===== src/rtl/full_adder.sv =====
// Parameterised ripple-carry adder: combinational sum/cout plus a one-cycle
// registered copy tagged with valid and a signed-overflow flag.

module full_adder_cell (
   input  logic a_i,
   input  logic b_i,
   input  logic c_i,
   output logic s_o,
   output logic c_o
);
   assign s_o = a_i ^ b_i ^ c_i;
   assign c_o = (a_i & b_i) | (b_i & c_i) | (c_i & a_i);
endmodule

module full_adder #(
   parameter int WIDTH = 1
) (
   input  logic             clk,
   input  logic             rst_n,
   input  logic             in_valid,
   input  logic [WIDTH-1:0] a,
   input  logic [WIDTH-1:0] b,
   input  logic             cin,
   output logic             cout,
   output logic [WIDTH-1:0] sum,
   output logic [WIDTH-1:0] sum_q,
   output logic             cout_q,
   output logic             ovf_q,
   output logic             out_valid
);

   typedef struct packed {
      logic [WIDTH-1:0] sum;
      logic             cout;
      logic             ovf;
   } res_t;

   logic [WIDTH:0]   carry;
   logic [WIDTH-1:0] s;
   logic             ovf;
   res_t             res_d, res_q;
   logic             vld_d, vld_q;

   assign carry[0] = cin;

   for (genvar g = 0; g < WIDTH; g++) begin : g_cell
      full_adder_cell u_cell (
         .a_i (a[g]),
         .b_i (b[g]),
         .c_i (carry[g]),
         .s_o (s[g]),
         .c_o (carry[g+1])
      );
   end

   assign sum  = s;
   assign cout = carry[WIDTH];
   // Carry into vs. out of the sign bit; for WIDTH=1 the sign bit's carry-in is cin.
   assign ovf  = carry[WIDTH-1] ^ carry[WIDTH];

   always_comb begin
      res_d = res_q;
      vld_d = in_valid;
      if (in_valid) begin
         res_d.sum  = s;
         res_d.cout = carry[WIDTH];
         res_d.ovf  = ovf;
      end
   end

   always_ff @(posedge clk or negedge rst_n) begin
      if (!rst_n) begin
         res_q <= '0;
         vld_q <= 1'b0;
      end else begin
         res_q <= res_d;
         vld_q <= vld_d;
      end
   end

   assign sum_q     = res_q.sum;
   assign cout_q    = res_q.cout;
   assign ovf_q     = res_q.ovf;
   assign out_valid = vld_q;

endmodule


===== config.mk =====
export PLATFORM = ihp-sg13g2
export DESIGN_NAME = full_adder
export DESIGN_NICKNAME = d
export VERILOG_FILES = /design/src/rtl/full_adder.sv
export SDC_FILE = /design/constraint.sdc
export NUM_CORES = 1
export LEC_CHECK = 0
export ABC_AREA = 1
export BUFFER_PORTS_ARGS = -buffer_cell sg13g2_buf_2
export CAP_MARGIN = 10
export CORE_AREA = 18 18 81 84
export CTS_CLUSTER_SIZE = 5
export DETAILED_ROUTE_END_ITERATION = 8
export DIE_AREA = 0 0 99 102
export PLACE_DENSITY = 0.3
export SLEW_MARGIN = 15
export SYNTH_ARGS = -nofsm -noshare
export SYNTH_HDL_FRONTEND = slang
export SYNTH_SLANG_ARGS = --single-unit

===== constraint.sdc =====
create_clock -name clk -period 1.2 [get_ports clk]
set_input_delay 0.24 -clock clk [delete_from_list [all_inputs] [get_ports clk]]
set_output_delay 0.24 -clock clk [all_outputs]
set_load 0.005 [all_outputs]

==> reports/metrics.yaml, run 1 <==
timing.rr.start: "ovf_q$_DFFE_PN0P_"
globalRouteOverflowTotal: 0
clk_path_buf_depth: 2
detailedRoute.firstIterationViolations: 8
core-area_sq_um: 4010
detail_route.first_pass.iterations: 2
final_replace_weighted_congestion: 0.492
boundaryPins: 12
sum_of_internal_switching_and_leakage_power_w: 0.000329
critical_path.max_fanout: 3
grt_setup_unrepaired: "false"
seq_area_frac_synth: 0.535
drive_gt1_frac: 0.556
routed_wire_length_per_instance_um: 24.9
grt_pass1_vias: 211
cts_inserted_buffers: 3
period_needed_ns: 0.919
final_max_slew_viol_count: 0
setup_viol_count_final: 0
dieArea_sq_um: 10100
htree_levels: 1
final_nets: 44
kind_of_end_point_of_the_critical_path: "primary output"
postLayoutSetupSlackWorst_ns: 0.281
endpoint: "sum"
worst-setup-path-type: "primary input to primary output"
synth_xor_area_frac: 0
simple_gate_portion_of_the_synthesized_area: 0.297
synth_seq_cells: 4
synth_nets: 28
drt_drc_violations_left: 0
cp-startpoint: "b"
synth_comb_area_leader: "simple AND/OR/NAND/NOR gates"
wire_length_of_the_first_global_routing_pass_mm: 1.38
grt_max_degree: 7
synth_area_per_cell_sq_um: 16.7
postRouteAntennaNets: 0
worst_ep_arrival_time_ns: 0.68
setup_tns_ns: 0
placement_rows: 17
dieWidth_um: 99
clock-root-buffer: "sg13g2_buf_2"
cp_slowest_stage_delay_ns: 0.09
drt-total-wl_um: 895
max_cap_check_violation_count: 0
finalHoldViolations: 0
yosys_warnings: 1
timing.critical_path.from_type: "primary input"
postCtsHoldBufs: 0
worst_hold_path_type: "primary input to flip-flop"
max_freq_mhz: 1090
leakage_nw: 219
numClockSinks: 4
mapped_cell_area_sq_um: 367
run_status: "completed"
gr-usage-all-layers: 0.0147
critPathSlowestCell: "sg13g2_nand3_1"
initial_antenna_violation_count: 0
worst_ir_drop_vdd_v: 0.00241
dpl.hpwl_um: 731
max_slew.worst_pin.slew_ns: 0.0845
power-per-cell-area_nw_per_um2: 667
cts_tree: "built"
vias_post_dr: 183
placement.io_buffers: 11
count_of_different_cell_masters_after_synthesis: 12
relSlewSlack: 0.966
clk-insertion-delay-late_ns: 0.14
layout-area-overhead-vs-synth_pct: 34.7
start_util: 0.0914
post-route-period-util: 0.766
worst_setup_hold_path_clk_slew_ns: 0.03
worstRegToRegCells: 2
number_of_standard_cells_in_the_final_layout_excluding_fillers: 36
synth_compound_area_frac: 0.0644
die_height_um: 102
reg2reg_slack_ns: 0.79
fanout_violations: 0
via_per_inst: 5.08
layout.filler_cells: 315
path_cells: "buf_2 -> nand2_2 -> nand2_2 -> nand3_1 -> and2_1 -> buf_2"
number_of_well_tap_cells_placed: 0
final_setup_skew_ns: 0
synth_mux_area_frac: 0.0495
post_cts_resize_count: 0
num_antenna_cells: 0
reg2reg_to: "ovf_q$_DFFE_PN0P_"
synth_cells: 22
cts_setup_buffers: 0
critPathRequiredTime_ns: 0.96
place_ws_ns: 0.274
dp_cells: 33
==> metrics by stage <==
| step | cell area [sq um] | util | hold slack, ns |
|---|---|---|---|
| floorplan | 367 | - | 0.272 |
| global placement | 466 | 0.116 | 0.283 |
| detailed placement | 466 | 0.116 | 0.283 |
| CTS | 494 | 0.123 | 0.229 |
| global route | 494 | 0.123 | 0.229 |
| finish | 494 | 0.123 | 0.227 |
==> cell type report <==
cell class	count	area (sq um)	area share
flip-flops and latches	4	196	0.397
inverters	3	20.0	0.0404
clock buffers	3	27.2	0.0551
repair buffers	11	99.8	0.202
multi-input cells	15	151	0.305
==> how the worst min path moves through the flow <==
| stage | start | end | slack (ns) | cells after the start |
|---|---|---|---|---|
| after global routing | in_valid | out_valid$_DFF_PN0_ | 0.23 | 1 |
| final | in_valid | out_valid$_DFF_PN0_ | 0.23 | 1 |
| after global placement | ovf_q$_DFFE_PN0P_ | ovf_q$_DFFE_PN0P_ | 0.28 | 2 |
| after floorplan | in_valid | out_valid$_DFF_PN0_ | 0.27 | 0 |
| after CTS | in_valid | out_valid$_DFF_PN0_ | 0.23 | 1 |
| after detailed placement | ovf_q$_DFFE_PN0P_ | ovf_q$_DFFE_PN0P_ | 0.28 | 2 |
==> cell families (layout without fill, tap and decap cells) <==
kind of cell,count (synthesis),count (layout)
AOI/OAI and AO/OA,2,2
buffers and inverters,3,17
DFF,4,4
muxes,1,1
and+or+nand+nor,12,12
==> report_power, final <==
group	internal, W	switching [W]	total (W)
Clock	0.0000489	0.0000390	0.0000881
Combinational	0.0000232	0.0000208	0.0000441
Sequential	0.000193	0.00000392	0.000197
==> state kept, by name, summed over array words and instances (netlist names) <==
name,count
sum_q,1
out_valid,1
ovf_q,1
cout_q,1
==> cell usage in the layout (no fill, tap or decap) <==
| cell type | instances |
|---|---|
| sg13g2_nand3_1 | 4 |
| sg13g2_dfrbpq_1 | 4 |
| sg13g2_nand2_1 | 3 |
| sg13g2_nand2_2 | 2 |
| sg13g2_o21ai_1 | 1 |
| sg13g2_and2_1 | 1 |
| sg13g2_a21oi_2 | 1 |
| sg13g2_nor2_2 | 1 |
| sg13g2_inv_1 | 1 |
| sg13g2_inv_2 | 2 |
| sg13g2_nand2b_1 | 1 |
| sg13g2_mux2_1 | 1 |
| sg13g2_buf_2 | 14 |
==> layer usage <==
layer	global-route usage	vias up	wire, um	share of wire
Metal5	0	-	0	0
Metal4	0.000470	0	0	0
Metal3	0.0219	0	427	0.48
Metal2	0.0381	80	467	0.52
Metal1	-	103	-	-
==> critical path, delay by kind of cell <==
kind / cells / cell delay (ns)
buf+inv: 2 / 0.14
simple gates: 4 / 0.29
==> Yosys cell counts <==
master | n | area, sq um
sg13g2_nand3_1 | 4 | 36.3
sg13g2_inv_1 | 1 | 5.44
sg13g2_a21oi_2 | 1 | 14.5
sg13g2_nand2b_1 | 1 | 9.07
sg13g2_nor2_2 | 1 | 10.9
sg13g2_nand2_1 | 3 | 21.8
sg13g2_mux2_1 | 1 | 18.1
sg13g2_dfrbpq_1 | 4 | 196
sg13g2_nand2_2 | 2 | 21.8
sg13g2_and2_1 | 1 | 9.07
sg13g2_o21ai_1 | 1 | 9.07
sg13g2_inv_2 | 2 | 14.5
No activity file was read; power rests on OpenSTA's default activity.
==> run 2: changes to the inputs <==
- ABC_AREA: 1 -> 0
- clock period: 1.2 -> 0.8 ns (I/O delays scaled with it)
==> run 2 against run 1 <==
Against the previous run:
- non-clock buffer count stayed put
- clock power is 37% higher
- global-route usage is 0.094 points lower
- clock skew stayed put
- synthesized cell count is 27% lower
- setup slack worse by 0.21 ns
- first-iteration DRC count grew to 3.1 times the previous value
- wire length is 6.4% lower
==> reports/metrics.yaml, run 2 <==
yosys_warnings: 1
cts_tree: "built"
grt_setup_unrepaired: "false"
gr-usage-all-layers: 0.0138
detail_route.first_pass.iterations: 2
layout_common_cells: "sg13g2_buf_2, sg13g2_nor2_1, sg13g2_dfrbpq_1"
synth_area_per_cell_sq_um: 20.5
detailedRoute.firstIterationViolations: 25
clk-insertion-delay-late_ns: 0.13
drt-total-wl_um: 838
worst_setup_hold_path_clk_slew_ns: 0.03
seq_area_frac_synth: 0.597
number_of_well_tap_cells_placed: 0
busiest_layer_in_global_routing: "Metal3"
fin_worst_hold_slack_ns: 0.152
holdPathStages: 1
yosys-top-cells-area: "sg13g2_dfrbpq_1, sg13g2_mux2_1, sg13g2_nor2_1"
dieArea_sq_um: 10100
layout-area-overhead-vs-synth_pct: 38.7
fanout_violations: 0
post-route-period-util: 0.908
min_to: "out_valid$_DFF_PN0_"
sum_of_internal_switching_and_leakage_power_w: 0.000493
final_setup_skew_ns: 0
gr-usage-metal4: 0
hp-start: "in_valid"
most_instantiated_cells_after_synthesis: "sg13g2_dfrbpq_1, sg13g2_nor2_1, sg13g2_a21oi_1, sg13g2_mux2_1, sg13g2_xnor2_1"
count_of_different_cell_masters_after_synthesis: 7
critPathRequiredTime_ns: 0.64
max_cap_check_violation_count: 0
placement.io_buffers: 11
worst_ep_arrival_time_ns: 0.57
worst_hold_path_type: "primary input to flip-flop"
max_slew.worst_pin.slew_ns: 0.111
finalHoldViolations: 0
post_cts_resize_count: 0
setup_viol_count_final: 0
clock-root-buffer: "sg13g2_buf_2"
dieWidth_um: 99
comb_power_share: 0.144
timing.critical_path.from_type: "primary input"
postCtsHoldBufs: 0
synth_cells: 16
final_max_slew_viol_count: 0
critical_path.max_fanout: 5
vias_post_dr: 156
kind_of_end_point_of_the_critical_path: "primary output"
drive_gt1_frac: 0.467
numClockSinks: 4
routed_wire_length_per_instance_um: 27.9
synth_nets: 22
relSlewSlack: 0.956
reg2reg_to: "cout_q$_DFFE_PN0P_"
globalRouteOverflowTotal: 0
power_switching_w: 0.0000856
internal_power_w: 0.000407
leakage_nw: 222
initial_antenna_violation_count: 0
yosys.area.top_type_share: 0.597
power_frac_clock: 0.246
worst_ir_drop_vdd_v: 0.000776
via_per_inst: 5.20
reg2reg_slack_ns: 0.40
start_util: 0.0819
boundaryPins: 12
worst-setup-path-type: "primary input to primary output"
drt_drc_violations_left: 0
num_antenna_cells: 0
run_status: "completed"
clk_path_buf_depth: 2
grt_util_metal2: 0.0226
die_height_um: 102
timing.rr.start: "cout_q$_DFFE_PN0P_"
wire_length_of_the_first_global_routing_pass_mm: 1.35
htree_levels: 1
final_nets: 38
final_replace_weighted_congestion: 0.490
most_common_cell_after_layout_fill_and_taps_aside: "sg13g2_buf_2"
cts_inserted_buffers: 3
grt_max_degree: 6
globalRoutemetal3Util: 0.0312
seqPwrFrac: 0.610
post-synth-top-area-cell: "sg13g2_dfrbpq_1"
setup_tns_ns: 0
grt_pass1_vias: 189
power-per-cell-area_nw_per_um2: 1080
postRouteAntennaNets: 0
worstRegToRegCells: 1
mapped_cell_area_sq_um: 328
core-area_sq_um: 4010
period_needed_ns: 0.726
cts_setup_buffers: 0
yosys_most_used_dff: "sg13g2_dfrbpq_1"
placement_rows: 17
synth_seq_cells: 4
max_freq_mhz: 1380
p_sw_frac: 0.174
run 2: changes by cell type after synthesis, sizes merged, moves of 2 or more:
cell   change
inv        -3
nand2      -5
nor2       +3
xnor2      +2
nand3      -4
run 2: layer usage:
layer	wire, um	vias to the layer above
Metal1	-	86
Metal2	239	70
Metal3	599	0
Metal4	0	0
Metal5	0	-
run 2: cell type report:
class	count	area (sq um)
clock buffers	3	27.2
fillers	311	3550
multi-input cells	12	132
flip-flops and latches	4	196
repair buffers	11	99.8
run 2: power groups by stage:
stage	sequential, W	combinational, W	clock [W]
floorplan	0.000303	0.0000244	0
global placement	0.000304	0.0000725	0
detailed placement	0.000304	0.0000734	0
CTS	0.000302	0.0000736	0.000127
global route	0.000303	0.0000824	0.000145
finish	0.000301	0.0000711	0.000121
run 2: critical path, stage by stage:
cell and delay, ns:
sg13g2_buf_2 0.08, sg13g2_xnor2_1 0.10, sg13g2_xnor2_1 0.12, sg13g2_buf_2 0.11
run 2: cells by family (layout without fill, tap and decap cells):
logic type | count (synthesis) | count (layout) | synth area share
AOI/OAI and AO/OA | 3 | 3 | 0.0883
xor gates and xnor gates | 2 | 2 | 0.0884
buffers and inverters | 0 | 14 | 0
DFF | 4 | 4 | 0.597
muxes | 2 | 2 | 0.111
and+or+nand+nor | 5 | 5 | 0.116
run 2: worst max-delay path by stage:
| stage | start | end | slack, ns |
|---|---|---|---|
| finish | cin | sum | 0.07 |
| detailed placement | b | sum | 0.06 |
| global route | b | sum | 0.008 |
| CTS | b | sum | 0.06 |
| floorplan | cin | sum_q$_DFFE_PN0P_ | 0.21 |
| global placement | b | sum | 0.05 |
run 2: metrics by stage:
stage                     instance area [sq um]  utilization  std cells  worst slack (ns)
after floorplan                             328            -         16             0.206
after global placement                      428        0.107         27            0.0483
after detailed placement                    428        0.107         27            0.0585
after CTS                                   455        0.114         30            0.0571
after global routing                        455        0.114         30           0.00825
final                                       455        0.114         30            0.0735
==> run 3: changes to the inputs <==
- BUFFER_PORTS_ARGS: -buffer_cell sg13g2_buf_2 -> -buffer_cell sg13g2_buf_4
- clock period: 0.8 -> 0.9 ns (I/O delays scaled with it)
==> run 3 against run 2 <==
Against the previous run:
- first-iteration DRC count rose by 16%
- critical path depth did not move
- sequential share of layout area fell by 5.0 points
- clock skew did not move
- wire length fell by 0.48%
- design area rose by 13%
- via count rose by 1.3%
- sequential cell count did not move
- setup slack improved by 0.025 ns
- power fell by 7.3%
- clock power fell by 13%
- largest cell class unchanged
- largest power group unchanged
==> reports/metrics.yaml, run 3 (synthesized netlist as in run 2, its figures left out) <==
worst_hold_path_type: "primary input to flip-flop"
layout-area-overhead-vs-synth_pct: 56.9
vias_post_dr: 158
timing.rr.start: "sum_q$_DFFE_PN0P_"
leakage_nw: 220
run_status: "completed"
detailedRoute.firstIterationViolations: 29
max_freq_mhz: 1250
gr-usage-all-layers: 0.0129
post_cts_resize_count: 0
reg2reg_slack_ns: 0.48
grt_max_degree: 6
postLayoutSetupSlackWorst_ns: 0.0984
clk-insertion-delay-late_ns: 0.13
numClockSinks: 4
drive_gt1_frac: 0.467
hp-start: "in_valid"
worst_setup_hold_path_clk_slew_ns: 0.03
detail_route.first_pass.iterations: 2
period_needed_ns: 0.802
place_ws_ns: 0.105
power-per-cell-area_nw_per_um2: 887
cts_inserted_buffers: 3
final_design_area_no_fill_sq_um: 515
finalHoldViolations: 0
power_switching_w: 0.0000769
comb_power_share: 0.180
cts_setup_buffers: 0
sum_of_internal_switching_and_leakage_power_w: 0.000457
clock-root-buffer: "sg13g2_buf_2"
num_antenna_cells: 0
utilization_after_layout: 0.129
placed_area_sq_um: 488
final_setup_skew_ns: 0
setup_tns_ns: 0
via_per_inst: 5.27
initial_antenna_violation_count: 0
seqPwrFrac: 0.590
drt_drc_violations_left: 0
wire_length_of_the_first_global_routing_pass_mm: 1.20
internal_power_w: 0.000380
critical_path.max_fanout: 5
dieArea_sq_um: 10100
drt-total-wl_um: 834
worst-setup-path-type: "primary input to primary output"
number_of_well_tap_cells_placed: 0
placement.io_buffers: 11
p_sw_frac: 0.168
most_common_cell_after_layout_fill_and_taps_aside: "sg13g2_buf_4"
setup_viol_count_final: 0
grt_setup_unrepaired: "false"
postRouteAntennaNets: 0
grt_pass1_vias: 171
layout.filler_cells: 309
final_max_slew_viol_count: 0
placement_rows: 17
kind_of_end_point_of_the_critical_path: "primary output"
cp-startpoint: "b"
critPathRequiredTime_ns: 0.72
routed_wire_length_per_instance_um: 27.8
postCtsHoldBufs: 0
start_util: 0.0819
die_height_um: 102
boundaryPins: 12
reg2reg_to: "sum_q$_DFFE_PN0P_"
worst_ep_arrival_time_ns: 0.62
cts_tree: "built"
timing.critical_path.from_type: "primary input"
max_slew.worst_pin.slew_ns: 0.124
power_frac_clock: 0.229
core-area_sq_um: 4010
layout_common_cells: "sg13g2_buf_4, sg13g2_nor2_1, sg13g2_dfrbpq_1"
endpoint: "sum"
post-route-period-util: 0.891
globalRouteOverflowTotal: 0
worst_ir_drop_vdd_v: 0.00265
fanout_violations: 0
final_nets: 38
dieWidth_um: 99
worstRegToRegCells: 1
max_cap_check_violation_count: 0
clk_path_buf_depth: 2
relSlewSlack: 0.951
final_replace_weighted_congestion: 0.489
htree_levels: 1
[run 3: changes by cell type in the layout (fill, tap and decap cells not counted)]
cell	previous run	this run
sg13g2_buf_2	14	3
sg13g2_buf_4	0	11
[run 3: how the worst min path moves through the flow]
| stage | endpoint | slack [ns] | depth (start not counted) |
|---|---|---|---|
| after floorplan | out_valid$_DFF_PN0_ | 0.21 | 0 |
| after global placement | out_valid$_DFF_PN0_ | 0.29 | 1 |
| after detailed placement | out_valid$_DFF_PN0_ | 0.29 | 1 |
| after CTS | out_valid$_DFF_PN0_ | 0.15 | 1 |
| after global routing | out_valid$_DFF_PN0_ | 0.15 | 1 |
| final | out_valid$_DFF_PN0_ | 0.15 | 1 |
[run 3: metrics by stage]
stage	instances	hold slack [ns]
final	30	0.153
after global routing	30	0.147
after CTS	30	0.151
after detailed placement	27	0.293
after floorplan	16	0.212
after global placement	27	0.291
[run 3: cell type report]
| type | instances | area (sq um) | area share |
|---|---|---|---|
| Multi-Input combinational cell | 12 | 132 | 0.257 |
| Clock buffer | 3 | 27.2 | 0.0528 |
| Timing Repair Buffer | 11 | 160 | 0.310 |
| Sequential cell | 4 | 196 | 0.380 |
[run 3: power by group through the flow]
| stage | combinational (W) | sequential, W | clock (W) |
|---|---|---|---|
| 3_5_place_dp | 0.0000830 | 0.000271 | 0 |
| 3_3_place_gp | 0.0000812 | 0.000271 | 0 |
| 5_1_grt | 0.0000906 | 0.000271 | 0.000117 |
| 6_report | 0.0000824 | 0.000270 | 0.000105 |
| 4_1_cts | 0.0000836 | 0.000270 | 0.000108 |
| 2_1_floorplan | 0.0000217 | 0.000269 | 0 |
[run 3: worst max-delay path, cell delays in order]
cell and delay (ns):
sg13g2_buf_4 0.08, sg13g2_xnor2_1 0.10, sg13g2_xnor2_1 0.13, sg13g2_buf_4 0.13
[run 3: layer usage]
layer / share of wire / track usage / routed length (um)
Metal5: 0 / 0 / 0
Metal4: 0 / 0 / 0
Metal3: 0.70 / 0.0297 / 586
Metal2: 0.30 / 0.0207 / 248
